This run uses the ASAP7 PDK with modified .lib files. The gates' delay, capacitance and power values were changed, so the results differ from those of the original ASAP7. The other PDK files (.lef, .gds, wire RC) are unchanged.

$ cat config.mk
export PLATFORM = asap7
export DESIGN_NAME = arb_req_queue
export DESIGN_NICKNAME = d
export VERILOG_FILES = /design/src/rtl/arb_req_pkg.sv /design/src/rtl/req_fifo.sv /design/src/rtl/arb_req_queue.sv
export SDC_FILE = /design/constraint.sdc
export NUM_CORES = 1
export LEC_CHECK = 0
export ABC_AREA = 1
export BUFFER_PORTS_ARGS = -buffer_cell BUFx3_ASAP7_75t_R
export CORE_MARGIN = 1.2
export CORE_UTILIZATION = 30
export CORNER = WC
export DETAILED_ROUTE_END_ITERATION = 7
export HOLD_SLACK_MARGIN = 12.0
export PLACE_DENSITY_LB_ADDON = 0.08
export SLEW_MARGIN = 10
export SYNTH_ARGS = -nofsm -noshare
export SYNTH_HDL_FRONTEND = slang
export SYNTH_SLANG_ARGS = --single-unit
export WC_NLDM_LIB_FILES = /design/modified/asap7sc7p5t_AO_RVT_SS_nldm_211120.lib /design/modified/asap7sc7p5t_INVBUF_RVT_SS_nldm_220122.lib /design/modified/asap7sc7p5t_OA_RVT_SS_nldm_211120.lib /design/modified/asap7sc7p5t_SIMPLE_RVT_SS_nldm_211120.lib /design/modified/asap7sc7p5t_SEQ_RVT_SS_nldm_220123.lib
$ cat constraint.sdc
# times in ps, capacitances in fF
create_clock -name clk -period 840 [get_ports clk]
set_clock_uncertainty 5 [all_clocks]
set_input_delay 84 -clock clk [delete_from_list [all_inputs] [get_ports clk]]
set_output_delay 84 -clock clk [all_outputs]
set_load 0.5 [all_outputs]
$ cat src/rtl/arb_req_pkg.sv
// Shared defaults, types and helpers for the arbiter request queue.
package arb_req_pkg;

  localparam int DEF_NUM_REQ = 4;
  localparam int DEF_DATA_W  = 8;
  localparam int SRC_W       = $clog2(DEF_NUM_REQ);

  typedef logic [DEF_DATA_W-1:0] payload_t;
  typedef logic [SRC_W-1:0]      src_t;

  // True when v has no bits set or exactly one bit set.
  function automatic logic onehot0(input logic [31:0] v);
    return (v & (v - 32'd1)) == '0;
  endfunction

endpackage

$ cat src/rtl/req_fifo.sv
// Single-client synchronous FIFO; a pop on a full FIFO frees the slot for a same-cycle push.
module req_fifo #(
  parameter int DATA_W = 8,
  parameter int DEPTH  = 4
) (
  input  logic                       clk,
  input  logic                       reset,
  input  logic                       push,
  input  logic                       pop,
  input  logic [DATA_W-1:0]          wdata,
  output logic [DATA_W-1:0]          rdata,
  output logic [$clog2(DEPTH):0]     count,
  output logic                       empty,
  output logic                       full
);

  localparam int AW = $clog2(DEPTH);
  localparam int CW = AW + 1;

  logic [DATA_W-1:0] mem [DEPTH];
  logic [AW-1:0]     wr_ptr;
  logic [AW-1:0]     rd_ptr;
  logic              do_push;
  logic              do_pop;

  assign empty   = (count == '0);
  assign full    = (count == CW'(DEPTH));
  assign do_pop  = pop & ~empty;
  assign do_push = push & (~full | do_pop);
  assign rdata   = mem[rd_ptr];

  always_ff @(posedge clk) begin
    if (do_push) begin
      mem[wr_ptr] <= wdata;
    end
  end

  always_ff @(posedge clk) begin
    if (!reset) begin
      wr_ptr <= '0;
      rd_ptr <= '0;
      count  <= '0;
    end else begin
      if (do_push) begin
        wr_ptr <= wr_ptr + AW'(1);
      end
      if (do_pop) begin
        rd_ptr <= rd_ptr + AW'(1);
      end
      case ({do_push, do_pop})
        2'b10:   count <= count + CW'(1);
        2'b01:   count <= count - CW'(1);
        default: count <= count;
      endcase
    end
  end

endmodule

$ cat src/rtl/arb_req_queue.sv
// Requester front end for the round-robin arbiter: per-client FIFOs, grant check,
// pop steering and a registered shared output tagged with the source index.
module arb_req_queue
  import arb_req_pkg::*;
#(
  parameter int NUM_REQ = DEF_NUM_REQ,
  parameter int DATA_W  = DEF_DATA_W,
  parameter int DEPTH   = 4
) (
  input  logic                        clk,
  input  logic                        reset,
  input  logic [NUM_REQ-1:0]          push_i,
  input  logic [NUM_REQ*DATA_W-1:0]   push_data_i,
  output logic [NUM_REQ-1:0]          full_o,
  output logic [NUM_REQ-1:0]          req_o,
  input  logic [NUM_REQ-1:0]          gnt_i,
  output logic                        out_valid_o,
  output logic [DATA_W-1:0]           out_data_o,
  output logic [$clog2(NUM_REQ)-1:0]  out_src_o,
  output logic                        err_o
);

  localparam int SW = $clog2(NUM_REQ);
  localparam int CW = $clog2(DEPTH) + 1;

  logic [NUM_REQ-1:0] empty;
  logic [NUM_REQ-1:0] full;
  logic [NUM_REQ-1:0] pop;
  logic [CW-1:0]      count [NUM_REQ];
  logic [DATA_W-1:0]  rdata [NUM_REQ];
  logic               grant_ok;
  logic               grant_bad;
  logic [DATA_W-1:0]  sel_data;
  logic [SW-1:0]      sel_src;

  for (genvar g = 0; g < NUM_REQ; g++) begin : g_fifo
    req_fifo #(
      .DATA_W (DATA_W),
      .DEPTH  (DEPTH)
    ) u_fifo (
      .clk   (clk),
      .reset (reset),
      .push  (push_i[g]),
      .pop   (pop[g]),
      .wdata (push_data_i[g*DATA_W +: DATA_W]),
      .rdata (rdata[g]),
      .count (count[g]),
      .empty (empty[g]),
      .full  (full[g])
    );
  end

  always_comb begin
    req_o = '0;
    for (int unsigned i = 0; i < NUM_REQ; i++) begin
      req_o[i] = (count[i] != '0);
    end
  end

  assign full_o = full;

  // A grant is honoured only if it is one-hot and lands on a non-empty FIFO.
  assign grant_ok  = (gnt_i != '0) && onehot0(32'(gnt_i)) && ((gnt_i & empty) == '0);
  assign grant_bad = (gnt_i != '0) && !grant_ok;
  assign pop       = grant_ok ? gnt_i : '0;

  always_comb begin
    sel_data = '0;
    sel_src  = '0;
    for (int unsigned i = 0; i < NUM_REQ; i++) begin
      if (gnt_i[i]) begin
        sel_data = rdata[i];
        sel_src  = SW'(i);
      end
    end
  end

  always_ff @(posedge clk) begin
    if (!reset) begin
      out_valid_o <= 1'b0;
      out_data_o  <= '0;
      out_src_o   <= '0;
      err_o       <= 1'b0;
    end else begin
      out_valid_o <= grant_ok;
      if (grant_ok) begin
        out_data_o <= sel_data;
        out_src_o  <= sel_src;
      end
      if (grant_bad) begin
        err_o <= 1'b1;
      end
    end
  end

endmodule

$ cat asap7_excerpts/config.mk
# Some lines of asap7/config.mk
# The design's config.mk overrides what is set with ?=.
export DONT_USE_CELLS          = *x1p*_ASAP7* *xp*_ASAP7*
export DONT_USE_CELLS          += SDF* ICG*
export IO_PLACER_H             ?= M4
export IO_PLACER_V             ?= M5
export MIN_ROUTING_LAYER       ?= M2
export MIN_CLK_ROUTING_LAYER   ?= M4
export MAX_ROUTING_LAYER       ?= M7
$ cat asap7_excerpts/tech.lef
# Some lines of asap7/lef/asap7_tech_1x_201209.lef
LAYER M2
  TYPE ROUTING ;
  DIRECTION HORIZONTAL ;
  WIDTH 0.018 ;
  PITCH 0.045 0.036 ;
END M2
LAYER M3
  TYPE ROUTING ;
  DIRECTION VERTICAL ;
  PITCH 0.036 ;
  WIDTH 0.018 ;
END M3
LAYER M4
  TYPE ROUTING ;
  DIRECTION HORIZONTAL ;
  PITCH 0.048 ;
  WIDTH 0.024 ;
END M4
LAYER M5
  TYPE ROUTING ;
  DIRECTION VERTICAL ;
  PITCH 0.048 ;
  WIDTH 0.024 ;
END M5
LAYER M6
  TYPE ROUTING ;
  DIRECTION HORIZONTAL ;
  PITCH 0.064 ;
  WIDTH 0.032 ;
END M6
LAYER M7
  TYPE ROUTING ;
  DIRECTION VERTICAL ;
  PITCH 0.064 ;
  WIDTH 0.032 ;
  TYPE ROUTING ;
  DIRECTION VERTICAL ;
END M7
# Some lines of asap7/lef/asap7sc7p5t_28_R_1x_220121a.lef
SITE asap7sc7p5t
  CLASS CORE ;
  SIZE 0.054 BY 0.270 ;
END asap7sc7p5t
$ cat asap7_excerpts/setRC.tcl
# Some lines of asap7/setRC.tcl
# Resistance in kohm and capacitance in fF, per um of wire. Final timing uses extracted values instead.
set_layer_rc -layer M2 -resistance 4.62311E-02 -capacitance 1.84542E-01
set_layer_rc -layer M3 -resistance 3.63251E-02 -capacitance 1.53955E-01
set_layer_rc -layer M4 -resistance 2.03083E-02 -capacitance 1.89434E-01
set_layer_rc -layer M5 -resistance 1.93005E-02 -capacitance 1.71593E-01
set_layer_rc -layer M6 -resistance 1.18619E-02 -capacitance 1.76146E-01
set_layer_rc -layer M7 -resistance 1.25311E-02 -capacitance 1.47030E-01
set_wire_rc -signal -resistance 3.23151E-02 -capacitance 1.73323E-01
set_wire_rc -clock -resistance 5.13971E-02 -capacitance 1.44549E-01
$ cat asap7_excerpts/modified/cells.lib
/* modified .lib (not the original values) */
/* An excerpt, not the whole library; the values are the modified ones that the flow read. It holds,
   for a selection of cell families, the type with the most total area after synthesis of run 1.
   Some cells of the worst setup path after layout of run 1 are included. Some of that path's arcs
   have their delay table, with only the index points near the path's slews and loads. The other
   tables are samples, cut to their first index points. All files have the units and conditions of
   the first. Everything else is left out. */
/* /design/modified/asap7sc7p5t_AO_RVT_SS_nldm_211120.lib (modified) */
library (asap7sc7p5t_AO_RVT_SS_nldm_211120) {
  delay_model : table_lookup;
  capacitive_load_unit (1,ff);
  leakage_power_unit : "1pW";
  time_unit : "1ps";
  voltage_unit : "1V";
  input_threshold_pct_fall : 50;
  input_threshold_pct_rise : 50;
  nom_voltage : 0.63;
  output_threshold_pct_fall : 50;
  output_threshold_pct_rise : 50;
  slew_lower_threshold_pct_fall : 10;
  slew_lower_threshold_pct_rise : 10;
  slew_upper_threshold_pct_fall : 90;
  slew_upper_threshold_pct_rise : 90;
  lu_table_template (delay_template_7x7_x1) {
    variable_1 : input_net_transition;
    variable_2 : total_output_net_capacitance;
  }
  cell (AO21x1_ASAP7_75t_R) {
    area : 0.08748;
    leakage_power () {
      value : 1260.5;
    }
    pin (Y) {
      direction : output;
      function : "(A1 * A2) + (B)";
      max_capacitance : 46.08;
      timing () {
        related_pin : "A1";
        timing_sense : positive_unate;
        timing_type : combinational;
        cell_rise (delay_template_7x7_x1) {
          index_1 ("5, 10, 20");
          index_2 ("0.72, 1.44, 2.88");
          values ( \
            "22.0774, 26.7753, 35.4307", \
            "23.2071, 27.9078, 36.562", \
            "25.3922, 30.0623, 38.7193" \
          );
        }
      }
    }
    pin (A1) {
      direction : input;
      capacitance : 0.463055;
    }
    pin (A2) {
      direction : input;
      capacitance : 0.475427;
    }
    pin (B) {
      direction : input;
      capacitance : 0.476227;
    }
  }
}
/* /design/modified/asap7sc7p5t_INVBUF_RVT_SS_nldm_220122.lib (modified) */
library (asap7sc7p5t_INVBUF_RVT_SS_nldm_211120) {
  lu_table_template (delay_template_7x7_x1) {
    variable_1 : input_net_transition;
    variable_2 : total_output_net_capacitance;
  }
  cell (BUFx2_ASAP7_75t_R) {
    area : 0.0729;
    leakage_power () {
      value : 1244.69;
    }
    pin (Y) {
      direction : output;
      function : "A";
      max_capacitance : 92.16;
    }
    pin (A) {
      direction : input;
      capacitance : 0.6078;
    }
  }
  cell (BUFx3_ASAP7_75t_R) {
    area : 0.08748;
    pin (Y) {
      direction : output;
      function : "A";
      max_capacitance : 92.16;
      timing () {
        related_pin : "A";
        timing_sense : positive_unate;
        timing_type : combinational;
        cell_fall (delay_template_7x7_x1) {
          index_1 ("5, 10");
          index_2 ("5.76, 11.52, 23.04, 46.08");
          values ( \
            "22.6806, 29.3603, 42.0504, 67.065", \
            "23.7574, 30.4523, 43.1421, 68.1752" \
          );
        }
      }
    }
    pin (A) {
      direction : input;
      capacitance : 0.705248;
    }
  }
  cell (INVx1_ASAP7_75t_R) {
    area : 0.04374;
    leakage_power () {
      value : 374.794;
    }
    pin (Y) {
      direction : output;
      function : "!A";
      max_capacitance : 46.08;
      timing () {
        related_pin : "A";
        timing_sense : negative_unate;
        timing_type : combinational;
        cell_rise (delay_template_7x7_x1) {
          index_1 ("20, 40, 80");
          index_2 ("11.52, 23.04, 46.08");
          values ( \
            "65.8988, 123.33, 237.921", \
            "71.7735, 128.996, 243.669", \
            "83.7119, 140.753, 255.194" \
          );
        }
      }
    }
    pin (A) {
      direction : input;
      capacitance : 0.538252;
    }
  }
}
/* /design/modified/asap7sc7p5t_OA_RVT_SS_nldm_211120.lib (modified) */
library (asap7sc7p5t_OA_RVT_SS_nldm_211120) {
  lu_table_template (delay_template_7x7_x1) {
    variable_1 : input_net_transition;
    variable_2 : total_output_net_capacitance;
  }
  power_lut_template (power_template_7x7_x1) {
    variable_1 : input_transition_time;
    variable_2 : total_output_net_capacitance;
  }
  cell (OA21x2_ASAP7_75t_R) {
    area : 0.10206;
    pin (Y) {
      direction : output;
      function : "(A1 * B) + (A2 * B)";
      max_capacitance : 92.16;
      timing () {
        related_pin : "A1";
        timing_sense : positive_unate;
        timing_type : combinational;
        cell_rise (delay_template_7x7_x1) {
          index_1 ("40, 80, 160");
          index_2 ("5.76, 11.52");
          values ( \
            "39.1305, 52.0207", \
            "46.3825, 59.3122", \
            "56.4336, 69.3661" \
          );
        }
      }
    }
    pin (A1) {
      direction : input;
      capacitance : 0.579696;
    }
    pin (A2) {
      direction : input;
      capacitance : 0.613504;
    }
    pin (B) {
      direction : input;
      capacitance : 0.600717;
    }
  }
  cell (OAI21x1_ASAP7_75t_R) {
    area : 0.11664;
    leakage_power () {
      value : 1565.55;
    }
    pin (Y) {
      direction : output;
      function : "(!A1 * !A2) + (!B)";
      max_capacitance : 46.08;
      internal_power () {
        related_pin : "B";
        when : "(!A1 * A2)";
        rise_power (power_template_7x7_x1) {
          index_1 ("5, 10");
          index_2 ("0.72, 1.44, 2.88");
          values ( \
            "0.184822, 0.187135, 0.189164", \
            "0.181537, 0.183845, 0.187116" \
          );
        }
      }
    }
    pin (A1) {
      direction : input;
      capacitance : 1.16191;
    }
    pin (A2) {
      direction : input;
      capacitance : 0.988035;
    }
    pin (B) {
      direction : input;
      capacitance : 1.31934;
    }
  }
}
/* /design/modified/asap7sc7p5t_SIMPLE_RVT_SS_nldm_211120.lib (modified) */
library (asap7sc7p5t_SIMPLE_RVT_SS_nldm_211120) {
  lu_table_template (delay_template_7x7_x1) {
    variable_1 : input_net_transition;
    variable_2 : total_output_net_capacitance;
  }
  power_lut_template (power_template_7x7_x1) {
    variable_1 : input_transition_time;
    variable_2 : total_output_net_capacitance;
  }
  cell (AND3x1_ASAP7_75t_R) {
    area : 0.08748;
    leakage_power () {
      value : 1040.38;
    }
    pin (Y) {
      direction : output;
      function : "(A * B * C)";
      max_capacitance : 46.08;
    }
    pin (A) {
      direction : input;
      capacitance : 0.504775;
    }
    pin (B) {
      direction : input;
      capacitance : 0.470242;
    }
    pin (C) {
      direction : input;
      capacitance : 0.469516;
    }
  }
  cell (AND4x1_ASAP7_75t_R) {
    area : 0.10206;
    pin (Y) {
      direction : output;
      function : "(A * B * C * D)";
      max_capacitance : 46.08;
      timing () {
        related_pin : "A";
        timing_sense : positive_unate;
        timing_type : combinational;
        cell_rise (delay_template_7x7_x1) {
          index_1 ("20, 40, 80, 160");
          index_2 ("2.88, 5.76, 11.52");
          values ( \
            "33.029, 43.7913, 64.3126", \
            "36.1219, 46.9353, 67.4597", \
            "41.7367, 52.599, 73.1451", \
            "49.6885, 60.6029, 81.5947" \
          );
        }
      }
    }
    pin (A) {
      direction : input;
      capacitance : 0.508816;
    }
    pin (B) {
      direction : input;
      capacitance : 0.470066;
    }
    pin (C) {
      direction : input;
      capacitance : 0.466724;
    }
    pin (D) {
      direction : input;
      capacitance : 0.484363;
    }
  }
  cell (NAND2x1_ASAP7_75t_R) {
    area : 0.08748;
    leakage_power () {
      value : 499.751;
    }
    pin (Y) {
      direction : output;
      function : "(!A) + (!B)";
      max_capacitance : 46.08;
      internal_power () {
        related_pin : "B";
        rise_power (power_template_7x7_x1) {
          index_1 ("5, 10, 20");
          index_2 ("0.72, 1.44");
          values ( \
            "0.153286, 0.15808", \
            "0.14699, 0.152994", \
            "0.142102, 0.14534" \
          );
        }
      }
    }
    pin (A) {
      direction : input;
      capacitance : 0.897152;
    }
    pin (B) {
      direction : input;
      capacitance : 0.896711;
    }
  }
  cell (NAND2x2_ASAP7_75t_R) {
    area : 0.1458;
    pin (Y) {
      direction : output;
      function : "(!A) + (!B)";
      max_capacitance : 92.16;
      timing () {
        related_pin : "B";
        timing_sense : negative_unate;
        timing_type : combinational;
        cell_fall (delay_template_7x7_x1) {
          index_1 ("40, 80, 160");
          index_2 ("1.44, 2.88");
          values ( \
            "10.8528, 13.9456", \
            "13.9004, 18.1767", \
            "17.4739, 23.3517" \
          );
        }
      }
    }
    pin (A) {
      direction : input;
      capacitance : 1.73748;
    }
    pin (B) {
      direction : input;
      capacitance : 1.85362;
    }
  }
  cell (NOR2x1_ASAP7_75t_R) {
    area : 0.08748;
    leakage_power () {
      value : 797.993;
    }
    pin (Y) {
      direction : output;
      function : "(!A * !B)";
      max_capacitance : 46.08;
    }
    pin (A) {
      direction : input;
      capacitance : 0.808576;
    }
    pin (B) {
      direction : input;
      capacitance : 0.821862;
    }
  }
  cell (NOR2x2_ASAP7_75t_R) {
    area : 0.1458;
    pin (Y) {
      direction : output;
      function : "(!A * !B)";
      max_capacitance : 92.16;
      timing () {
        related_pin : "B";
        timing_sense : negative_unate;
        timing_type : combinational;
        cell_rise (delay_template_7x7_x1) {
          index_1 ("20, 40");
          index_2 ("5.76, 11.52");
          values ( \
            "23.7302, 37.9399", \
            "28.6016, 42.8666" \
          );
        }
      }
    }
    pin (A) {
      direction : input;
      capacitance : 1.55671;
    }
    pin (B) {
      direction : input;
      capacitance : 1.65741;
    }
  }
  cell (OR3x1_ASAP7_75t_R) {
    area : 0.08748;
    leakage_power () {
      value : 540.783;
    }
    pin (Y) {
      direction : output;
      function : "(A) + (B) + (C)";
      max_capacitance : 46.08;
      timing () {
        related_pin : "A";
        timing_sense : positive_unate;
        timing_type : combinational;
        cell_rise (delay_template_7x7_x1) {
          index_1 ("5, 10, 20");
          index_2 ("0.72, 1.44");
          values ( \
            "13.4756, 16.8894", \
            "14.6972, 18.1278", \
            "17.1335, 20.5459" \
          );
        }
      }
    }
    pin (A) {
      direction : input;
      capacitance : 0.648031;
    }
    pin (B) {
      direction : input;
      capacitance : 0.602866;
    }
    pin (C) {
      direction : input;
      capacitance : 0.60348;
    }
  }
}
/* /design/modified/asap7sc7p5t_SEQ_RVT_SS_nldm_220123.lib (modified) */
library (asap7sc7p5t_SEQ_RVT_SS_nldm_220123) {
  lu_table_template (delay_template_7x7) {
    variable_1 : input_net_transition;
    variable_2 : total_output_net_capacitance;
  }
  power_lut_template (passive_power_template_7x1) {
    variable_1 : input_transition_time;
  }
  cell (DFFHQNx1_ASAP7_75t_R) {
    area : 0.2916;
    leakage_power () {
      value : 2140.8;
    }
    pin (QN) {
      direction : output;
      function : "IQN";
      max_capacitance : 46.08;
      timing () {
        related_pin : "CLK";
        timing_sense : non_unate;
        timing_type : rising_edge;
        cell_rise (delay_template_7x7) {
          index_1 ("5, 10");
          index_2 ("0.72, 1.44, 2.88");
          values ( \
            "36.5136, 40.5634, 47.1948", \
            "37.4713, 41.5183, 48.1529" \
          );
        }
      }
    }
    pin (CLK) {
      direction : input;
      capacitance : 0.406441;
      internal_power () {
        when : "(!D * !QN)";
        fall_power (passive_power_template_7x1) {
          index_1 ("5, 10");
          values ( \
            "0.32945, 0.327915" \
          );
        }
      }
    }
    pin (D) {
      direction : input;
      capacitance : 0.477501;
    }
    ff (IQN,IQNN) {
      clocked_on : "CLK";
      next_state : "!D";
    }
  }
}
Results with the modified .lib:
* After elaboration in Yosys (flattened, before gate mapping)
Memories as Yosys holds them, arrays and structs flattened. A register that Yosys moved wholly into a read port is not among the register bits. Cells that the tools add are included.
Storage, ports and cells: RAM bits 128, register bits 40, logic and storage cells 118, memories kept 4, input port bits 42
Operators by class: bitwise logic cells 22, equality and inequality tests 12, reduce and logical (&&, ||, !) cells 19, add/subtract/negate cells 17, multiplexer cells 28
Memory list:
- g_fifo[0].u_fifo.mem | words 4, bits a word 8, read ports 1, clocked after memory_dff 1, wr ports 1, RTL line req_fifo.sv:20 | logic [DATA_W-1:0] mem [DEPTH];
- g_fifo[1].u_fifo.mem | words 4, bits a word 8, read ports 1, clocked after memory_dff 1, wr ports 1, RTL line req_fifo.sv:20
- g_fifo[2].u_fifo.mem | words 4, bits a word 8, read ports 1, clocked after memory_dff 1, wr ports 1, RTL line req_fifo.sv:20
- g_fifo[3].u_fifo.mem | words 4, bits a word 8, read ports 1, clocked after memory_dff 1, wr ports 1, RTL line req_fifo.sv:20
Operators with widths (count):
- 4-bit by 32-bit bitwise AND with 32-bit output | 1
- 32-bit zero test | 1
- 8-bit 2-to-1 mux | 4
- 3-bit one-hot mux with 2 select lines | 4
- 2-bit 2-to-1 mux | 10
- 2-bit by 1-bit adder with 2-bit output, second input constant | 8
- 3-bit by 1-bit adder with 3-bit output, second input constant | 4
- 3-bit == test, second input constant | 4
- 3-bit zero test | 4
- 3-bit nonzero test | 4
- 3-bit by 1-bit subtractor with 3-bit output, second input constant | 4
- 1-bit 2-to-1 mux | 9
- 1-bit bitwise AND | 8
- 2-bit by 1-bit == test with 1-bit output, second input constant | 4
- 2-bit == test, second input constant | 4
- 1-bit NOT | 8
- 2-bit nonzero test | 4
- 4-bit by 1-bit subtractor with 5-bit output, second input constant | 1
- 4-bit bitwise AND | 1
- 4-bit zero test | 1
- 4-bit 2-to-1 mux | 1
- 1-bit bitwise OR | 4
- 4-bit nonzero test | 1
- 1-bit logical AND | 3
- 1-bit zero test | 1

* Logic depth before layout (Yosys ltp)
Gate-level depths: netlist of run 1.
word-level depth 11, depth in mapped cells 14

* By module
From an unflattened synthesis of run 1, not the netlist that was laid out.
Unflattened totals: cells, all modules 996, area total of the unflattened synthesis 134.034 um^2
Modules (own cells, without submodules):
- req_fifo (g_fifo[1].u_fifo ...) | cells an instance 206, area each 28.562 um^2, times used 2, seq. area each 11.956 um^2
- req_fifo (g_fifo[0].u_fifo) | cells an instance 209, area each 28.693 um^2, times used 1, seq. area each 11.956 um^2
- req_fifo (g_fifo[3].u_fifo) | cells an instance 206, area each 28.548 um^2, times used 1, seq. area each 11.956 um^2
- arb_req_queue | cells an instance 169, area each 19.668 um^2, times used 1, seq. area each 3.499 um^2

* Least setup slack after synthesis of run 1
OpenSTA, ideal clock, no wires.
path kind input -> register, from in gnt_i[0], to mem g_fifo[1].u_fifo.mem[0][0], setup time 14.6 ps, arrival time 318.5 ps, stages on the path 14, data required time 820.4 ps, buffers on the path 4, setup slack 502.0 ps, path through BUFx6f INVx1 NAND2x1 NAND2x1 AND3x1 BUFx6f AND4x1 BUFx6f OA21x2 BUFx6f INVx5 NOR2x2 NAND2x1 NAND2x2
Between the ends: cells in the longest elaborated chain, start to end 11
Ends and longest elaborated chain:
- from (decl) | RTL line arb_req_queue.sv:16 | input logic [NUM_REQ-1:0] gnt_i,
- 4-bit by 1-bit subtractor with 5-bit output | RTL line arb_req_pkg.sv:13 | return (v & (v - 32'd1)) == '0;
- 4-bit by 32-bit bitwise AND with 32-bit output | RTL line arb_req_pkg.sv:13
- 32-bit zero test | RTL line arb_req_pkg.sv:13
- 1-bit logical AND | RTL line arb_req_queue.sv:63 | assign grant_ok = (gnt_i != '0) && onehot0(32'(gnt_i)) && ((gnt_i & empty) == '0);
- 1-bit logical AND * | RTL line arb_req_queue.sv:63
- 4-bit 2-to-1 mux * | RTL line arb_req_queue.sv:65 | assign pop = grant_ok ? gnt_i : '0;
- 1-bit bitwise AND * | RTL line req_fifo.sv:28 | assign do_pop = pop & ~empty;
- 1-bit bitwise OR * | RTL line req_fifo.sv:29 | assign do_push = push & (~full | do_pop);
- 1-bit bitwise AND * | RTL line req_fifo.sv:29
- 1-bit 2-to-1 mux * | RTL line req_fifo.sv:33 | if (do_push) begin
- 1-bit 2-to-1 mux (implied by the code) * | RTL line req_fifo.sv:34 | mem[wr_ptr] <= wdata;
- to (decl) | RTL line req_fifo.sv:20
Mark *: on every way between the ends. The rest lies on a longest branch, timed or not.

* Worst setup path after layout of run 1
from in gnt_i[2], to mem g_fifo[1].u_fifo.mem[0][2]
Same word-level chain as after synthesis.

* Use of the excerpt's cells after synthesis of run 1
Cells by type:
- DFFHQNx1 | count 176, area of all instances 51.322 um^2
- OAI21x1 | count 177, area of all instances 20.645 um^2
- NAND2x1 | count 229, area of all instances 20.033 um^2
- NAND2x2 | count 49, area of all instances 7.144 um^2
- INVx1 | count 137, area of all instances 5.992 um^2
- AO21x1 | count 51, area of all instances 4.461 um^2
- AND3x1 | count 32, area of all instances 2.799 um^2
- OA21x2 | count 25, area of all instances 2.552 um^2
- BUFx2 | count 27, area of all instances 1.968 um^2
- NOR2x1 | count 17, area of all instances 1.487 um^2
- OR3x1 | count 10, area of all instances 0.875 um^2
- NOR2x2 | count 4, area of all instances 0.583 um^2
- BUFx3 | count 4, area of all instances 0.350 um^2
- AND4x1 | count 2, area of all instances 0.204 um^2
- other types (19) | count 153, area of all instances 19.187 um^2
- total | count 1093, area of all instances 139.604 um^2

* Worst setup path after layout of run 1, arc by arc
Loads are pin plus wire capacitance. Wire resistance can move a delay away from a plain table lookup.
Launch: path kind input -> register, arrival at the input port 84.0 ps
Arc by arc:
- BUFx3 | pins A->Y, transitions fall->fall, input wire delay 0.2 ps, slew at the input 0.5 ps, load capacitance 14.14 fF, cell delay 27.8 ps, output arrival 112.0 ps
- INVx1 | pins A->Y, transitions fall->rise, input wire delay 2.1 ps, slew at the input 41.3 ps, load capacitance 12.55 fF, cell delay 76.9 ps, output arrival 191.0 ps
- NAND2x2 | pins B->Y, transitions rise->fall, input wire delay 0.9 ps, slew at the input 148.9 ps, load capacitance 1.71 fF, cell delay 18.0 ps, output arrival 209.8 ps
- NAND2x1 | pins A->Y, transitions fall->rise, input wire delay 0.2 ps, slew at the input 23.3 ps, load capacitance 0.60 fF, cell delay 12.6 ps, output arrival 222.6 ps
- AND3x1 | pins A->Y, transitions rise->rise, input wire delay 0.0 ps, slew at the input 12.9 ps, load capacitance 9.00 fF, cell delay 48.6 ps, output arrival 271.2 ps
- AND4x1 | pins A->Y, transitions rise->rise, input wire delay 1.0 ps, slew at the input 78.2 ps, load capacitance 5.70 fF, cell delay 51.8 ps, output arrival 324.0 ps
- OA21x2 | pins A1->Y, transitions rise->rise, input wire delay 0.7 ps, slew at the input 52.2 ps, load capacitance 9.12 fF, cell delay 48.0 ps, output arrival 372.7 ps
- INVx5 | pins A->Y, transitions rise->fall, input wire delay 1.8 ps, slew at the input 52.2 ps, load capacitance 12.93 fF, cell delay 24.8 ps, output arrival 399.3 ps
- NOR2x2 | pins B->Y, transitions fall->rise, input wire delay 2.7 ps, slew at the input 32.3 ps, load capacitance 8.79 fF, cell delay 33.9 ps, output arrival 435.9 ps
- NAND2x1 | pins B->Y, transitions rise->fall, input wire delay 0.8 ps, slew at the input 61.8 ps, load capacitance 1.89 fF, cell delay 17.8 ps, output arrival 454.5 ps
- NAND2x2 | pins B->Y, transitions fall->rise, input wire delay 0.1 ps, slew at the input 20.9 ps, load capacitance 0.56 fF, cell delay 9.1 ps, output arrival 463.8 ps
At the end point: arrival time 463.9 ps, data required time 898.3 ps, setup slack 434.4 ps

Results with the modified .lib:
==> results.md, run 1 <==
* First-pass iteration count of the detailed router at 4
* Hold Path Sink: g_fifo[1].u_fifo.mem[3][7]$_DFFE_PP_
* RR Endpoint: out_data_o[1]$_SDFFE_PN0P_
* Setup TNS Final at 0 ps
* Final WL at 3.01 mm
* Layout cell share with drive strength beyond 1 at 0.224
* Hold-fix buffers, CTS at 0
* Main flop type after synthesis: DFFHQNx1
* Netlist cell types at 33
* Critical path, cell by cell: BUFx3 > INVx1 > NAND2x2 > NAND2x1 > AND3x1 > AND4x1 > OA21x2 > INVx5 > NOR2x2 > NAND2x1 > NAND2x2
* Min-Delay Path Class: primary input to flip-flop
* DR DRC count at 0
* Hold Path Stages at 3
* Largest net degree at the start of global routing at 36
* CP max stage cell: INVx1
* H-Tree Depth at 4
* Gr ovfl total at 0
* GP Congestion at 0.544
* P&R area growth vs syn at 7.52%
* Max IR drop VDD at 1410 uV
* CTS sink count at 176
* Area of the mapped netlist at 140 sq um
* RSZ-0062 raised after global routing: false
* Clock latency on the worst-skew pair at ~86 ps
* Final Cycle Share at 0.483
* # IOs at 62
* Top-area cell type share of the netlist area at 0.368
* Hold wc startpoint: push_data_i[15]
* Crit Path Max Fanout at 13
* Clock Pin Slew Worst Setup and Hold Paths at 13 ps
* Syn Area/Cell at 0.128 sq um
* Resize count post-CTS at 0
* CP Class: primary input to flip-flop
* DIE HEIGHT at between 20 and 25 um
* Fmax at between 2000 and 2500 MHz
* R2R cell count at 6
* Starting DRT DRC Count at 110
* Cell area power density at around 3400 nW/um^2
* Seq/Total Area, Yosys at 0.368
* Synth Instances at between 1,000 and 1,500
* Number of setup violations in the final report at 0
* Critical Path Sink Type: flip-flop
* WP data required at 898 ps
* Largest cells by area after synthesis: DFFHQNx1 37%, OAI21x1 15%, NAND2x1 14%, NAND2x2 5.1%, INVx1 4.3%
* Antenna diodes at 0
* Gr usage total at 0.0650
* Hpwl dp at approximately 2.2 mm
* Final Non-Filler Cells at 1,290
* Commonest non-fill, non-tap cells in the layout: 229 x NAND2x1, 177 x OAI21x1, 176 x DFFHQNx1
* Max-Slew Margin vs Limit at 0.269
* Dpl cells at 1,258
* Final count of pins violating max slew at 0
* Yosys top cell by area: DFFHQNx1
* CP max stage delay at a little under 80 ps
* Commonest non-fill, non-tap cell in the layout: NAND2x1
* First-pass GRT wire length at 4.57 mm
* Vias in the first global route at 7,972
* Num CTS Buffers at 17
* DIE WIDTH at 24.0 um
* Routed Antenna Nets at 0
* Status: complete, no violations
* Post-synth net total at 1,135
* MaxCap Viol Count at 0
* Static leakage at 1150 nW
* Clock tree from TritonCTS: done
* CTS root buffer: BUFx8
* Routed vias at 8,668
* Die ar. at 575 sq um
* # rows at 79
* Crit path launch type: primary input
* WP data arrival at 464 ps
* Initial core utilization at 0.305
* Final min period at 406 ps
* Nets@finish at 1,161
* Yosys reg bits at 176
* Synth warn at 1
* Routed length per instance at 2.33 um
* FF-to-FF setup slack at around 510 ps
* Avg Vias per Cell at between 6 and 7
* Final Hold Fails at 0
* Core area at 458 sq um
* Least-Margin Pin Slew at 234 ps
* PortBufs at 61
* Async set-reset flop share out of synthesis at 0
* Clock Path Buffers at 2
* # Post-CTS Setup Buffers at 0
final cells by class:
type / count / area, sq um
clock buffer: 24 / 6.07
clock inverter: 8 / 0.554
fill: 2225 / 308
inverter: 143 / 6.53
multi-input combinational: 720 / 75.7
sequential: 176 / 51.3
tap: 158 / 4.61
timing repair buffer: 61 / 5.34
per-stage QoR:
| step | area (sq um) | hold WS [ps] | setup WS, ps | power [mW] | utilization |
|---|---|---|---|---|---|
| floorplan | 140 | 34.1 | 502 | 0.340 | - |
| global placement | 143 | 35.5 | 363 | 0.359 | 0.313 |
| detailed placement | 143 | 35.5 | 355 | 0.359 | 0.313 |
| CTS | 150 | 14.3 | 434 | 0.523 | 0.327 |
| global route | 150 | 14.2 | 420 | 0.539 | 0.327 |
| finish | 150 | 19.2 | 434 | 0.516 | 0.327 |
cells by family (layout without fill, tap and decap cells):
group | Yosys count | count (layout) | share of synthesized area
AOI/OAI and AO/OA | 315 | 315 | 0.251
and+or+nand+nor | 405 | 405 | 0.291
DFF | 176 | 176 | 0.368
buffers and inverters | 197 | 236 | 0.0902
metal layers:
metal / track usage / part of all wire / wire length [um] / vias up
M1: - / - / - / 3570
M2: 0.161 / 0.48 / 1450 / 4804
M3: 0.116 / 0.44 / 1330 / 241
M4: 0.0264 / 0.053 / 159 / 53
M5: 0.0156 / 0.022 / 67 / 0
M6: 0 / 0 / 0 / 0
M7: 0 / 0 / 0 / -
power breakdown:
| group | switching (mW) | internal (mW) | leakage (nW) |
|---|---|---|---|
| Sequential | 0.0306 | 0.199 | 346 |
| Clock | 0.0822 | 0.0789 | 89.1 |
| Combinational | 0.0728 | 0.0509 | 717 |
critical path: cells and delay by family:
family          cells  cell delay, ps
compound gates      1              48
buf+inv             3             130
simple gates        7             192
Yosys cell counts (2+ instances only):
| master | count |
|---|---|
| NAND2x1 | 229 |
| OAI21x1 | 177 |
| DFFHQNx1 | 176 |
| INVx1 | 137 |
| AO21x1 | 51 |
| NAND2x2 | 49 |
| OA211x2 | 34 |
| AND3x1 | 32 |
| AND2x2 | 29 |
| BUFx2 | 27 |
| AOI21x1 | 25 |
| OA21x2 | 25 |
| NAND3x1 | 19 |
| NOR2x1 | 17 |
| BUFx6f | 12 |
| OR3x1 | 10 |
| AND2x4 | 8 |
| BUFx12f | 5 |
| BUFx4f | 5 |
| BUFx3 | 4 |
| NOR2x2 | 4 |
| INVx2 | 3 |
| AND3x2 | 2 |
| AND4x1 | 2 |
| AND4x2 | 2 |
| OA22x2 | 2 |
sequential cells by signal, indices dropped and copies added (netlist names), named ones only:
name,cells
g_fifo.u_fifo.rd_ptr,8
g_fifo.u_fifo.count,12
out_src_o,2
out_data_o,8
out_valid_o,1
g_fifo.u_fifo.wr_ptr,8
g_fifo.u_fifo.mem,128
err_o,1
how the worst max path moves through the flow:
stage | start | to | slack (ps) | depth (start not counted)
5_1_grt | gnt_i[2] | g_fifo[2].u_fifo.mem[0][7]$_DFFE_PP_ | 420 | 11
4_1_cts | gnt_i[2] | g_fifo[1].u_fifo.mem[0][2]$_DFFE_PP_ | 434 | 11
3_3_place_gp | gnt_i[2] | g_fifo[1].u_fifo.mem[0][0]$_DFFE_PP_ | 363 | 11
2_1_floorplan | gnt_i[0] | g_fifo[1].u_fifo.mem[0][0]$_DFFE_PP_ | 502 | 14
6_report | gnt_i[2] | g_fifo[1].u_fifo.mem[0][2]$_DFFE_PP_ | 434 | 11
3_5_place_dp | gnt_i[2] | g_fifo[1].u_fifo.mem[0][0]$_DFFE_PP_ | 355 | 11
Power figures use the tool's default switching activity.
==> inputs of run 2 (changes only) <==
- clock period: 840 -> 350 ps (I/O delays scaled with it)
Results with the modified .lib:
==> run 2 against run 1 <==
  * Combinational power rose to 2.6 times the previous value
  * Clock power up 140%
  * Via count up 8.4%
  * Power up 140%
  * Sequential share of layout area down 2.4 points
  * Non-clock buffer count up 158
  * Flip-flop and latch count unchanged
  * Utilization up 2.5 points
  * Cell area up 7.6%
  * Critical path type is now flip-flop to flip-flop
==> results.md, run 2 (same netlist as run 1, synthesis figures left out) <==
* Status: complete, no violations
* First-pass iteration count of the detailed router at 4 (unchanged)
* Max-Slew Margin vs Limit at 0.546 (+0.278)
* Avg Vias per Cell at 6.49 (-3.4%)
* Core area at 458 sq um (unchanged)
* CP Class: flip-flop to flip-flop
* RR Endpoint: g_fifo[2].u_fifo.mem[0][1]$_DFFE_PP_
* Crit Path Max Fanout at 8 (-5)
* Clock tree from TritonCTS: done
* # IOs at 62 (unchanged)
* R2R Path Start: g_fifo[3].u_fifo.count[1]$_SDFFE_PN0P_
* Multi-input logic area at 75.7 sq um (unchanged)
* Hpwl dp at 2.22 mm (+1.5%)
* Vias in the first global route at 8,757 (+9.8%)
* Starting DRT DRC Count at 167 (+52%)
* # rows at 79 (unchanged)
* Setup TNS Final at 0 ps (unchanged)
* Fin util at 0.352 (+0.0250)
* PortBufs at 61 (unchanged)
* Gr ovfl total at 0 (unchanged)
* # Post-CTS Setup Buffers at 0 (unchanged)
* Resize count post-CTS at 0 (unchanged)
* WL M3 at 1.42 mm (+6.7%)
* Final count of pins violating max slew at 0 (unchanged)
* GRT M3 Usage at 0.124 (+0.00797)
* Routed length per instance at 2.15 um (-7.7%)
* Commonest non-fill, non-tap cells in the layout: 229 x NAND2x1, 177 x OAI21x1, 176 x DFFHQNx1
* CTS sink count at 176 (unchanged)
* Grt M4 use at 0.0200 (-0.00642)
* Wire length on M2 at 1.47 mm (+1.4%)
* Layout cell share with drive strength beyond 1 at 0.316 (+0.0919)
* MaxCap Viol Count at 0 (unchanged)
* GR peak layer: M2
* Hold wc startpoint: push_i[0]
* FF-to-FF setup slack at 45 ps (-460 ps)
* Fillers at 2,243 (+0.81%)
* Gr usage total at 0.0677 (+0.00263)
* WP data required at 412 ps (-486 ps)
* Most flop-heavy register: g_fifo.u_fifo.mem
* Cell area power density at 7750 nW/um^2 (+130%)
* GP Congestion at 0.517 (-4.9%)
* Largest regs: g_fifo.u_fifo.mem x128, g_fifo.u_fifo.count x12
* First-pass GRT wire length at 4.83 mm (+5.6%)
* Num CTS Buffers at 17 (unchanged)
* Hold Path Sink: g_fifo[0].u_fifo.wr_ptr[1]$_SDFFE_PN0P_
* Routed Antenna Nets at 0 (unchanged)
* Clock Pin Slew Worst Setup and Hold Paths at 12 ps (about the same)
* Nets@finish at 1,319 (+14%)
* Least-Margin Pin Slew at 145 ps (-88.8 ps)
* Dpl cells at 1,277 (+1.5%)
* Final Hold Fails at 0 (unchanged)
* DIE HEIGHT at 24.0 um (unchanged)
* Largest net degree at the start of global routing at 33 (-8.3%)
* Routed vias at 9,398 (+8.4%)
* Number of setup violations in the final report at 0 (unchanged)
* Final Cycle Share at 0.870
* Hold Path Stages at 5 (+2)
* WP data arrival at 367 ps (-97 ps)
* Initial core utilization at 0.305 (unchanged)
* R2R cell count at 10 (+4)
* Antenna diodes at 0 (unchanged)
* Fmax at 3280 MHz
* Final WL at 3.12 mm (+3.6%)
* CTS root buffer: BUFx8
* Static leakage at 1260 nW (+9.4%)
* Clock Path Buffers at 2 (unchanged)
* Crit path launch type: flip-flop
* M4 wire length at 139 um (-13%)
* FF/Latch Area at 51.3 sq um (unchanged)
* Commonest non-fill, non-tap cell in the layout: NAND2x1
* Min-Delay Path Class: primary input to flip-flop
* Critical Path Sink Type: flip-flop
* Hold-fix buffers, CTS at 136 (+136)
* Final min period at 305 ps
* Die ar. at 575 sq um (unchanged)
* DR DRC count at 0 (unchanged)
* Max IR drop VDD at 2760 uV (+96%)
* RSZ-0062 raised after global routing: false
* Clock latency on the worst-skew pair at 84 ps (-2 ps)
* Final Non-Filler Cells at 1,448 (+12%)
* DIE WIDTH at 24.0 um (unchanged)
* Max FFs per register at 128 (unchanged)
* P&R area growth vs syn at 15.7%
* H-Tree Depth at 4 (unchanged)
* M2 usage at 0.166 (+0.00487)
==> run 2: cell count changes in the layout (fill, tap and decap cells not counted), sizes merged <==
cell  before  now
INV      151  149
BUF       85  245
==> run 2: cell type report <==
cell class                      instances  area share
Sequential cell                       176       0.318
Inverter                              143      0.0404
Timing Repair Buffer                  219       0.105
Tap cell                              158      0.0285
Clock inverter                          6     0.00180
Multi-Input combinational cell        720       0.468
Clock buffer                           26      0.0386
==> run 2: worst max-delay path: stages, from the launching register on <==
cell and delay [ps]:
DFFHQNx1 44, AND2x2 23, NAND3x1 16, AND2x2 25, AND4x2 37, OA21x2 38
INVx2 22, NOR2x2 32, NAND2x1 12, BUFx2 19, NAND2x1 8
==> run 2: per-layer routing <==
layer / vias to the layer above / part of all wire
M3: 241 / 0.46
M4: 61 / 0.045
M5: 0 / 0.028
M7: - / 0
M6: 0 / 0
M2: 5210 / 0.47
M1: 3886 / -
==> run 2: report_power, final <==
group          internal, mW  total (mW)  switching [mW]
clock network         0.191       0.382           0.191
logic                 0.134       0.320           0.185
registers             0.479       0.550          0.0710
total                 0.804        1.25           0.447
==> run 2: worst max-delay path by stage <==
| stage | startpoint | end | slack (ps) | depth (start not counted) |
|---|---|---|---|---|
| finish | g_fifo[3].u_fifo.count[1]$_SDFFE_PN0P_ | g_fifo[2].u_fifo.mem[0][1]$_DFFE_PP_ | 45 | 10 |
| global route | g_fifo[3].u_fifo.count[1]$_SDFFE_PN0P_ | g_fifo[2].u_fifo.mem[0][7]$_DFFE_PP_ | 34 | 10 |
| CTS | g_fifo[3].u_fifo.count[1]$_SDFFE_PN0P_ | g_fifo[1].u_fifo.mem[0][4]$_DFFE_PP_ | 42 | 10 |
| detailed placement | gnt_i[3] | g_fifo[2].u_fifo.mem[3][6]$_DFFE_PP_ | 16 | 9 |
| global placement | gnt_i[3] | g_fifo[2].u_fifo.mem[3][6]$_DFFE_PP_ | 17 | 9 |
| floorplan | gnt_i[0] | g_fifo[1].u_fifo.mem[0][0]$_DFFE_PP_ | 61 | 14 |
==> run 2: stage by stage <==
step	total power [mW]	setup WS [ps]	area [sq um]	hold WS, ps
2_1_floorplan	0.814	61.0	140	34.1
3_3_place_gp	0.863	16.9	145	35.3
3_5_place_dp	0.864	16.4	145	35.6
4_1_cts	1.27	41.9	161	12.1
5_1_grt	1.31	34.4	162	13.1
6_report	1.25	45.5	162	15.8
==> inputs of run 3 (changes only) <==
- CAP_MARGIN: unset -> 30
- SYNTH_HIERARCHICAL: unset -> 1
- SYNTH_MINIMUM_KEEP_SIZE: unset -> 0
Results with the modified .lib:
==> run 3 against run 2 <==
  * Power is 7.8% lower
  * Synthesized cell count is 8.9% lower
  * Fmax fell by 9.4%
  * Routed wire length decreased by 12%
  * Global-route usage down 0.56 points
  * Critical path type unchanged
  * Highest routed layer unchanged
==> results.md, run 3 <==
* Status: complete, no violations
* # IOs at 62 (unchanged)
* Starting DRT DRC Count at 135 (-19%)
* Routed Antenna Nets at 0 (unchanged)
* Post-synthesis compound-gate area fraction at 0.258 (+0.00683)
* Async set-reset flop share out of synthesis at 0 (unchanged)
* Clock power frac at 0.254 (-0.051)
* Adder-cell share of the synthesized area at 0 (unchanged)
* Nets@finish at 1,268 (-3.9%)
* Clock Path Buffers at 2 (unchanged)
* Final min period at 336 ps (+31.5 ps)
* Initial core utilization at 0.306 (+0.00160)
* Final WL at 2.75 mm (-12%)
* Num CTS Buffers at 17 (unchanged)
* Clock Pin Slew Worst Setup and Hold Paths at 16 ps (+4 ps)
* Least-Margin Pin Slew at 141 ps (-4.45 ps)
* CTS root buffer: BUFx4
* Xor/xnor cell area share of the yosys netlist at 0.00131 (+0.00131)
* Top-area cell type share of the netlist area at 0.383 (+0.0153)
* P&R area growth vs syn at 15.8% (about the same)
* Avg Vias per Cell at 6.25 (-3.6%)
* Die ar. at 554 sq um (-3.6%)
* Yosys top cell by area: DFFHQNx1
* Logic pwr share at 0.239 (-0.017)
* Setup TNS Final at 0 ps (unchanged)
* DIE HEIGHT at 23.5 um (-1.8%)
* Multi-input logic area at 70.2 sq um (-7.3%)
* Synth warn at 36 (+35)
* Max FFs per register at 128 (unchanged)
* Clock tree from TritonCTS: done
* CP Class: flip-flop to flip-flop
* Gr ovfl total at 0 (unchanged)
* Commonest non-fill, non-tap cell in the layout: NAND2x1
* Routed length per instance at 1.97 um (-8.3%)
* Netlist cell types at 29 (-12%)
* Main combinational cell family by area after synthesis: simple AND/OR/NAND/NOR gates
* Routed vias at 8,705 (-7.4%)
* Fin util at 0.355 (+0.00215)
* Gr usage total at 0.0621 (-0.00556)
* Post-synth net total at 1,038 (-8.5%)
* Vias in the first global route at 8,247 (-5.8%)
* Syn Area/Cell at 0.135 sq um (+5.4%)
* Synth Instances at 996 (-8.9%)
* Fillers at 2,216 (-1.2%)
* Crit Path Max Fanout at 17 (+9)
* Max IR drop VDD at 2610 uV (-5.5%)
* Area of the mapped netlist at 134 sq um (-4.0%)
* Final Cell Area at 155 sq um (-3.9%)
* FF-to-FF setup slack at 14 ps (-31 ps)
* Largest net degree at the start of global routing at 18 (-45%)
* Tot Pwr at 1.15 mW (-7.8%)
* Antenna diodes at 0 (unchanged)
* Final Cycle Share at 0.960 (+0.0900)
* WP data arrival at 407 ps (+40 ps)
* First-pass iteration count of the detailed router at 3 (-1)
* Most flop-heavy register: g_fifo.u_fifo/mem
* Worst path top cell family by delay: simple AND/OR/NAND/NOR gates
* Final count of pins violating max slew at 0 (unchanged)
* Static leakage at 1250 nW (-0.53%)
* Clock latency on the worst-skew pair at 92 ps (+8 ps)
* Crit path buffers/inverters at 2 (unchanged)
* Crit path launch type: flip-flop
* DIE WIDTH at 23.5 um (-1.8%)
* Max-Slew Margin vs Limit at 0.560 (+0.0139)
* First-pass GRT wire length at 4.28 mm (-11%)
* H-Tree Depth at 4 (unchanged)
* Critical Path Most Common Cell: AND3x1
* Final hold slack at 20.8 ps (+5.03 ps)
* Count leader, synth: NAND2x1
* Post-synthesis simple-gate area fraction at 0.264 (-0.0269)
* CP max stage delay at 47 ps (+3 ps)
* WP data required at 420 ps (+8 ps)
* Yosys reg bits at 176 (unchanged)
* Dpl cells at 1,196 (-6.3%)
* GP Congestion at 0.514 (-0.64%)
* Worst setup margin at 14.0 ps (-31.5 ps)
* MaxCap Viol Count at 0 (unchanged)
* Final Non-Filler Cells at 1,392 (-3.9%)
* Int Power at 0.748 mW (-6.9%)
* Layout cell share with drive strength beyond 1 at 0.320 (+0.00359)
* Cell area power density at 7430 nW/um^2 (-4.1%)
* Largest cells by area after synthesis: DFFHQNx1 38%, OAI21x1 15%, NAND2x1 13%, AO21x1 8.6%, NAND3x1 3.9%
* Critical Path Sink Type: flip-flop
* # rows at 77 (-2.5%)
* DR DRC count at 0 (unchanged)
* Commonest cells in the netlist: 203 x NAND2x1, 176 x DFFHQNx1, 169 x OAI21x1
* Critical path, cell by cell: AND3x1 > OR2x2 > AND2x4 > NOR2x2 > AND3x1 > INVx1 > NAND3x2 > AND2x2 > AND3x1 > BUFx3 > OA21x2
* Core area at 438 sq um (-4.5%)
* Psw at 0.405 mW (-9.5%)
* Sw Ratio at 0.351 (-0.00632)
* Largest regs: g_fifo.u_fifo/mem x128, g_fifo.u_fifo/count x12
* Final Hold Fails at 0 (unchanged)
* FF/Latch Area at 51.3 sq um (unchanged)
* Hpwl dp at 2.00 mm (-9.8%)
* Main flop type after synthesis: DFFHQNx1
* PortBufs at 61 (unchanged)
* Number of setup violations in the final report at 0 (unchanged)
* Commonest non-fill, non-tap cells in the layout: 203 x NAND2x1, 186 x BUFx2, 176 x DFFHQNx1
* Area after DPL at 139 sq um (-4.4%)
* Min-Delay Path Class: primary input to flip-flop
* CP max stage cell: DFFHQNx1
* Seq/Total Area, Yosys at 0.383 (+0.0153)
* CTS sink count at 176 (unchanged)
* Fmax at 2980 MHz (-9.4%)
* Pre-CTS WS at 9.79 ps (-6.56 ps)
* Seq pwr share at 0.507 (+0.068)
* RSZ-0062 raised after global routing: false
run 3: cell types whose count changed in the layout (fill, tap and decap cells not counted), sizes merged, moves of 5 or more:
cell	previous run	this run
BUF	245	287
AND3	35	40
OA211	34	0
NOR2	21	14
AO21	51	132
INV	149	84
NAND2	278	207
OR2	0	10
OA21	25	8
NAND3	19	36
OAI21	177	169
run 3: routing by layer:
metal,GRT usage,wire length [um],share of wire,up-vias
M2,0.141,1220,0.44,4748
M5,0.0170,69,0.025,0
M6,0,0,0,0
M4,0.0220,104,0.038,59
M3,0.123,1350,0.49,152
M7,0,0,0,-
M1,-,-,-,3746
run 3: repair_timing:
action	4_1_cts	5_1_grt
setup buffers	0	5
endpoints found under the setup margin	0	70
gates resized for setup	0	4
hold endpoints to repair	158	29
hold buffers	149	11
run 3: area by class of cell:
class,instances,area share
clock buffers,23,0.0254
repair buffers,264,0.134
well taps,154,0.0289
clock inverters,8,0.00404
flip-flops and latches,176,0.331
inverters,76,0.0254
multi-input cells,691,0.452
run 3: logic make-up after synthesis:
kind of cell              count (synthesis)
xor gates and xnor gates                  1
buffers and inverters                   129
DFF                                     176
and+or+nand+nor                         360
AOI/OAI and AO/OA                       330
run 3: final timing paths:
check	cells past startpoint	to	start
setup reg to reg	11	g_fifo[2].u_fifo/wr_ptr[1]$_SDFFE_PN0P_	g_fifo[3].u_fifo/count[1]$_SDFFE_PN0P_
hold / removal	6	g_fifo[0].u_fifo/mem[0][7]$_DFFE_PP_	push_data_i[7]
setup / recovery	11	g_fifo[2].u_fifo/wr_ptr[1]$_SDFFE_PN0P_	g_fifo[3].u_fifo/count[1]$_SDFFE_PN0P_
hold reg to reg	1	g_fifo[2].u_fifo/mem[3][5]$_DFFE_PP_	g_fifo[2].u_fifo/mem[3][5]$_DFFE_PP_
run 3: worst min-delay path: stages:
cell,delay (ps)
BUFx2,13
BUFx2,15
BUFx3,14
BUFx2,22
NAND2x1,10
OAI21x1,6
run 3: power groups by stage:
| stage | combinational (mW) | clock, mW | sequential (mW) |
|---|---|---|---|
| after global placement | 0.254 | 0 | 0.595 |
| after floorplan | 0.221 | 0 | 0.584 |
| final | 0.276 | 0.293 | 0.585 |
| after global routing | 0.295 | 0.321 | 0.594 |
| after CTS | 0.277 | 0.305 | 0.587 |
| after detailed placement | 0.256 | 0 | 0.594 |
